## src/rtl/identity_check_pkg.sv

```systemverilog
// Shared definitions for the identity-check sequencer: default sizing,
// sweep state encoding and a helper that sizes the settle timer.
package identity_check_pkg;

    localparam int DEF_NVARS         = 4;
    localparam int DEF_NPAIRS        = 3;
    localparam int DEF_SETTLE_CYCLES = 2;
    localparam int DEF_CNT_W         = 5;

    typedef enum logic [1:0] {
        ST_IDLE   = 2'd0,
        ST_SETTLE = 2'd1,
        ST_SAMPLE = 2'd2,
        ST_DONE   = 2'd3
    } state_t;

    // The timer only ever holds SETTLE_CYCLES-1, so log2 of SETTLE_CYCLES
    // bits suffice; a single bit is kept when one settle cycle is requested.
    function automatic int timerWidth(input int settleCycles);
        return (settleCycles > 1) ? $clog2(settleCycles) : 1;
    endfunction

endpackage

```

## src/rtl/settle_timer.sv

```systemverilog
// Loadable down-counter that measures how long a vector has been held
// before the sequencer samples the unit under check.
module settle_timer #(
    parameter int W = 1
) (
    input  logic         clk,
    input  logic         rst,
    input  logic         i_load,
    input  logic [W-1:0] i_loadVal,
    input  logic         i_dec,
    output logic         o_zero
);

    logic [W-1:0] r_count;

    // Reload wins over counting down, and the count parks at zero.
    always_ff @(posedge clk) begin
        if (rst) begin
            r_count <= '0;
        end else if (i_load) begin
            r_count <= i_loadVal;
        end else if (i_dec && (r_count != '0)) begin
            r_count <= r_count - W'(1);
        end
    end

    assign o_zero = (r_count == '0);

endmodule

```

## src/rtl/identity_check_sequencer.sv

```systemverilog
// Walks a combinational Boolean-identity unit through every input
// combination, lets each vector settle, then compares its lhs/rhs pairs
// and accumulates mismatch statistics for the lab top level.
module identity_check_sequencer
    import identity_check_pkg::*;
#(
    parameter int NVARS         = DEF_NVARS,
    parameter int NPAIRS        = DEF_NPAIRS,
    parameter int SETTLE_CYCLES = DEF_SETTLE_CYCLES,
    parameter int CNT_W         = DEF_CNT_W
) (
    input  logic              clk,
    input  logic              rst,
    input  logic              start,
    output logic [NVARS-1:0]  vec_out,
    input  logic [NPAIRS-1:0] lhs_in,
    input  logic [NPAIRS-1:0] rhs_in,
    output logic              busy,
    output logic              done,
    output logic              pass,
    output logic [CNT_W-1:0]  mismatch_cnt,
    output logic [NPAIRS-1:0] err_mask,
    output logic              first_fail_valid,
    output logic [NVARS-1:0]  first_fail_vec
);

    localparam int TW = timerWidth(SETTLE_CYCLES);
    localparam logic [TW-1:0] SETTLE_LOAD = TW'(SETTLE_CYCLES - 1);

    state_t            r_state;
    logic [NVARS-1:0]  r_vec;
    logic              r_busy;
    logic              r_done;
    logic              r_pass;
    logic [CNT_W-1:0]  r_mismatchCnt;
    logic [NPAIRS-1:0] r_errMask;
    logic              r_firstFailValid;
    logic [NVARS-1:0]  r_firstFailVec;

    logic [NPAIRS-1:0] w_diff;
    logic              w_anyDiff;
    logic              w_lastVec;
    logic              w_cntSat;
    logic              w_accept;
    logic              w_timerLoad;
    logic              w_timerDec;
    logic              w_timerZero;

    assign w_diff      = lhs_in ^ rhs_in;
    assign w_anyDiff   = (w_diff != '0);
    assign w_lastVec   = (r_vec == '1);
    assign w_cntSat    = (r_mismatchCnt == '1);
    assign w_accept    = start && ((r_state == ST_IDLE) || (r_state == ST_DONE));
    assign w_timerLoad = w_accept || ((r_state == ST_SAMPLE) && !w_lastVec);
    assign w_timerDec  = (r_state == ST_SETTLE);

    settle_timer #(
        .W(TW)
    ) u_settleTimer (
        .clk      (clk),
        .rst      (rst),
        .i_load   (w_timerLoad),
        .i_loadVal(SETTLE_LOAD),
        .i_dec    (w_timerDec),
        .o_zero   (w_timerZero)
    );

    // Sweep controller: arms on start, holds each vector, samples once, and accumulates results.
    always_ff @(posedge clk) begin
        if (rst) begin
            r_state          <= ST_IDLE;
            r_vec            <= '0;
            r_busy           <= 1'b0;
            r_done           <= 1'b0;
            r_pass           <= 1'b0;
            r_mismatchCnt    <= '0;
            r_errMask        <= '0;
            r_firstFailValid <= 1'b0;
            r_firstFailVec   <= '0;
        end else begin
            case (r_state)
                ST_IDLE, ST_DONE: begin
                    if (start) begin
                        r_state          <= ST_SETTLE;
                        r_vec            <= '0;
                        r_busy           <= 1'b1;
                        r_done           <= 1'b0;
                        r_pass           <= 1'b0;
                        r_mismatchCnt    <= '0;
                        r_errMask        <= '0;
                        r_firstFailValid <= 1'b0;
                        r_firstFailVec   <= '0;
                    end
                end
                ST_SETTLE: begin
                    if (w_timerZero) begin
                        r_state <= ST_SAMPLE;
                    end
                end
                ST_SAMPLE: begin
                    r_errMask <= r_errMask | w_diff;
                    if (w_anyDiff) begin
                        if (!w_cntSat) begin
                            r_mismatchCnt <= r_mismatchCnt + CNT_W'(1);
                        end
                        if (!r_firstFailValid) begin
                            r_firstFailValid <= 1'b1;
                            r_firstFailVec   <= r_vec;
                        end
                    end
                    if (w_lastVec) begin
                        r_state <= ST_DONE;
                        r_busy  <= 1'b0;
                        r_done  <= 1'b1;
                        r_pass  <= (r_mismatchCnt == '0) && !w_anyDiff;
                    end else begin
                        r_vec   <= r_vec + NVARS'(1);
                        r_state <= ST_SETTLE;
                    end
                end
                default: begin
                    r_state <= ST_IDLE;
                end
            endcase
        end
    end

    assign vec_out          = r_vec;
    assign busy             = r_busy;
    assign done             = r_done;
    assign pass             = r_pass;
    assign mismatch_cnt     = r_mismatchCnt;
    assign err_mask         = r_errMask;
    assign first_fail_valid = r_firstFailValid;
    assign first_fail_vec   = r_firstFailVec;

endmodule

```

## config.mk

```make
export PLATFORM = ihp-sg13g2
export DESIGN_NAME = identity_check_sequencer
export DESIGN_NICKNAME = d
export VERILOG_FILES = /design/src/rtl/identity_check_pkg.sv /design/src/rtl/settle_timer.sv /design/src/rtl/identity_check_sequencer.sv
export SDC_FILE = /design/constraint.sdc
export NUM_CORES = 1
export LEC_CHECK = 0
export BUFFER_PORTS_ARGS = -buffer_cell sg13g2_buf_4
export CORE_MARGIN = 20
export CORE_UTILIZATION = 40
export DETAILED_ROUTE_END_ITERATION = 12
export GPL_TIMING_DRIVEN = 0
export SYNTH_ARGS = -nofsm -noshare
export SYNTH_HDL_FRONTEND = slang
export SYNTH_SLANG_ARGS = --single-unit
```

## constraint.sdc

```tcl
create_clock -name clk -period 1 [get_ports clk]
set_input_delay 0.2 -clock clk [delete_from_list [all_inputs] [get_ports clk]]
set_output_delay 0.2 -clock clk [all_outputs]
set_load 0.005 [all_outputs]
```

==> flow_metrics.env <==
export IMPL_finalHoldViolCount=0
export IMPL_dr_pass1_iters=4
export IMPL_synth_xor_area_share_pct=3.47
export IMPL_drv_fanout=0
export IMPL_timing_final_crit_share_pct=97.9
export IMPL_layout_common_cells="buf_4, tiehi, dfrbpq_1"
export IMPL_crit_chain="or2_1 -> a21oi_2 -> buf_2 -> buf_1 -> mux2_1 -> a22oi_1 -> nor2_1"
export IMPL_areaGrowthSynthToFinish_pct=38.2
export IMPL_fin_worst_skew_ps=7.17
export IMPL_insertion_delay_ps=190
export IMPL_hpwlAfterDp_um=3230
export IMPL_finalSetupViolations=0
export IMPL_synthMuxAreaShare_pct=1.73
export IMPL_numCtsBuffers=5
export IMPL_cts_root_buffer="buf_4"
export IMPL_syn_avg_cell_area_um2=16.6
export IMPL_cp_startpoint="r_state[1]"
export IMPL_irDropWorstVdd_mv=18.1
export IMPL_syn_area_um2=2090
export IMPL_crit_path_start_kind="register"
export IMPL_htreeDepth=2
export IMPL_ys_warn_count=1
export IMPL_initial_core_util_pct=42.7
export IMPL_drt_initial_drc_count=68
export IMPL_p_seq_share_pct=68.9
export IMPL_synth_main_ff_cell="dfrbpq_1"
export IMPL_p_sw_uw=320
export IMPL_rrSetupSlack_ps=20
export IMPL_drtAntennaViolNets=0
export IMPL_leakage_nw=143
export IMPL_critPathTopFamily="flip-flops"
export IMPL_critical_path_class="reg -> reg"
export IMPL_fmax_ghz=1.02
export IMPL_synth_simple_area_share_pct=23.0
export IMPL_crit_arrival_ps=1040
export IMPL_wl_per_cell_um=21.9
export IMPL_cts_tree="done"
export IMPL_outcome="finished, final reports clean"
export IMPL_power_total_mw=1.88
export IMPL_swShare_pct=17.0
export IMPL_gp_congestion=0.518
export IMPL_grt_pass1_wl_um=6500
export IMPL_fin_cells=197
export IMPL_intPower_mw=1.56
export IMPL_die_w_um=112
export IMPL_n_tap_cell=0
export IMPL_final_common_cell="buf_4"
export IMPL_final_util_pct=59.0
export IMPL_hold_class="in -> reg"
export IMPL_die_h_um=112
export IMPL_fin_crit_ps=979
export IMPL_worst_path_buf_inv=2
export IMPL_vias=1067
export IMPL_ys_ff_latch=23
export IMPL_comb_power_share_pct=10.6
export IMPL_endpoint_kind="register"
export IMPL_nNetsFinal=207
export IMPL_setup_tns_ps=0
export IMPL_clk_path_buf_depth=2
export IMPL_placedCellCount=179
export IMPL_clkTransAtPathRegs_ps=50
export IMPL_grt_pass1_vias=1012
export IMPL_drive_above_1_share_pct=28.4
export IMPL_rsz0062_at_grt="true"
export IMPL_drt_total_wl_um=4320
export IMPL_antenna_found_initial=0
export IMPL_gr_usage_all_layers_pct=4.82
export IMPL_io_pins=29
export IMPL_synth_compound_area_share_pct=13.0
export IMPL_syn_inst=126
export IMPL_ys_types=28
export IMPL_p_per_area_nw_per_um2=650
export IMPL_max_slew_margin_pct=92.2
export IMPL_hp_start="rst"
export IMPL_drc=0
export IMPL_rr_startpoint="r_state[1]"
export IMPL_vias_per_cell=5.42
export IMPL_rows=18
export IMPL_ys_seq_area_share_pct=53.9
export IMPL_worstPathRequired_ps=1060
export IMPL_maxCapViolCount=0
export IMPL_cts_sinks=23
export IMPL_final_fill_count=259
export IMPL_grt_overflow=0
export IMPL_cpPeakStageDelay_ps=210
export IMPL_worst_pin_slew_ps=196
export IMPL_io_buffer_count=27
export IMPL_core_um2=4900
export IMPL_worstPathMaxFanout=5
export IMPL_clkPwrFrac_pct=20.5
export IMPL_die_area_um2=12600
export IMPL_num_antenna_cells=0
export IMPL_slew_viol_final=0
export IMPL_synth_comb_area_leader="simple AND/OR/NAND/NOR gates"
export IMPL_crit_slowest_cell="dfrbpq_2"
export IMPL_grt_max_degree=9
==> final timing paths <==
path,cells past startpoint,to
hold reg to reg,2,err_mask[1]
setup reg to reg,7,vec_out[2]
hold / removal,2,r_state[0]
setup / recovery,7,vec_out[2]
==> power groups by stage <==
stage / registers (mW) / clock network, mW / logic, mW
4_1_cts: 1.29 / 0.395 / 0.181
3_5_place_dp: 1.31 / 0 / 0.167
2_1_floorplan: 1.31 / 0 / 0.0996
3_3_place_gp: 1.31 / 0 / 0.156
5_1_grt: 1.29 / 0.435 / 0.218
6_report: 1.30 / 0.386 / 0.198
==> sequential cells by signal, indices dropped and copies added, names as in the netlist <==
register / flops
mismatch_cnt: 5
first_fail_vec: 4
vec_out: 4
err_mask: 3
r_state: 2
busy: 1
done: 1
first_fail_valid: 1
pass: 1
u_settleTimer.r_count: 1
==> per-layer routing <==
| layer | wire, µm | track usage, % | vias up |
|---|---|---|---|
| Metal3 | 1860 | 7.56 | 29 |
| Metal5 | 10 | 0 | - |
| Metal2 | 2330 | 12.4 | 459 |
| Metal4 | 123 | 0 | 2 |
| Metal1 | - | - | 577 |
==> worst register-to-register path: stages (launching register included) <==
cell and delay, ps:
dfrbpq_2 210, or2_1 130, a21oi_2 100, buf_2 100, buf_1 70, mux2_1 100
a22oi_1 80, nor2_1 60
==> final cells by class <==
cell class	instances	area, µm²	area share (%)
Multi-Input combinational cell	88	882	30.5
Inverter	11	63.5	2.20
Clock inverter	1	5.44	0.188
Sequential cell	23	1130	39.1
Timing Repair Buffer	43	537	18.6
Tie cell	23	167	5.77
Clock buffer	5	72.6	2.51
Buffer	3	32.7	1.13
==> synth_stat cells (all sizes together), types with 2 or more instances <==
master  number  area share (%)
a21oi       16             7.5
and2         3             1.3
buf          3             1.6
dfrbpq      23              54
inv         11             3.0
mux2         2             1.7
nand2       12             4.3
nand3        5             2.2
nand4        5             2.6
nor2        13             4.5
nor3         5             2.5
nor4         3             1.6
o21ai       10             4.3
or2          2            0.87
or4          2             1.4
xor2         4             2.8
==> cell families (layout without fill, tap and decap cells) <==
group,Yosys count,after routing
AO/OA/AOI/OAI,28,28
flip-flops,23,23
XOR/XNOR,5,5
buffers and inverters,14,63
other,1,23
AND/OR/NAND/NOR,53,53
multiplexers,2,2
==> repair_timing <==
item | CTS | global route
hold buffers | 0 | 0
cloned | 0 | 0
endpoints found under the setup margin | 18 | 17
setup buffers | 6 | 6
gates resized for setup | 7 | 7
pin swaps | 4 | 6
hold endpoints to repair | 0 | 0
==> stage by stage <==
stage / hold WS, ps / setup slack [ps] / area (µm²)
3_3_place_gp: 276 / -170 / 2640
6_report: 134 / 21.4 / 2890
2_1_floorplan: 269 / 73.5 / 2250
3_5_place_dp: 280 / -225 / 2670
4_1_cts: 130 / 2.19 / 2820
5_1_grt: 120 / -34.2 / 2890
Power figures use the tool's default switching activity.
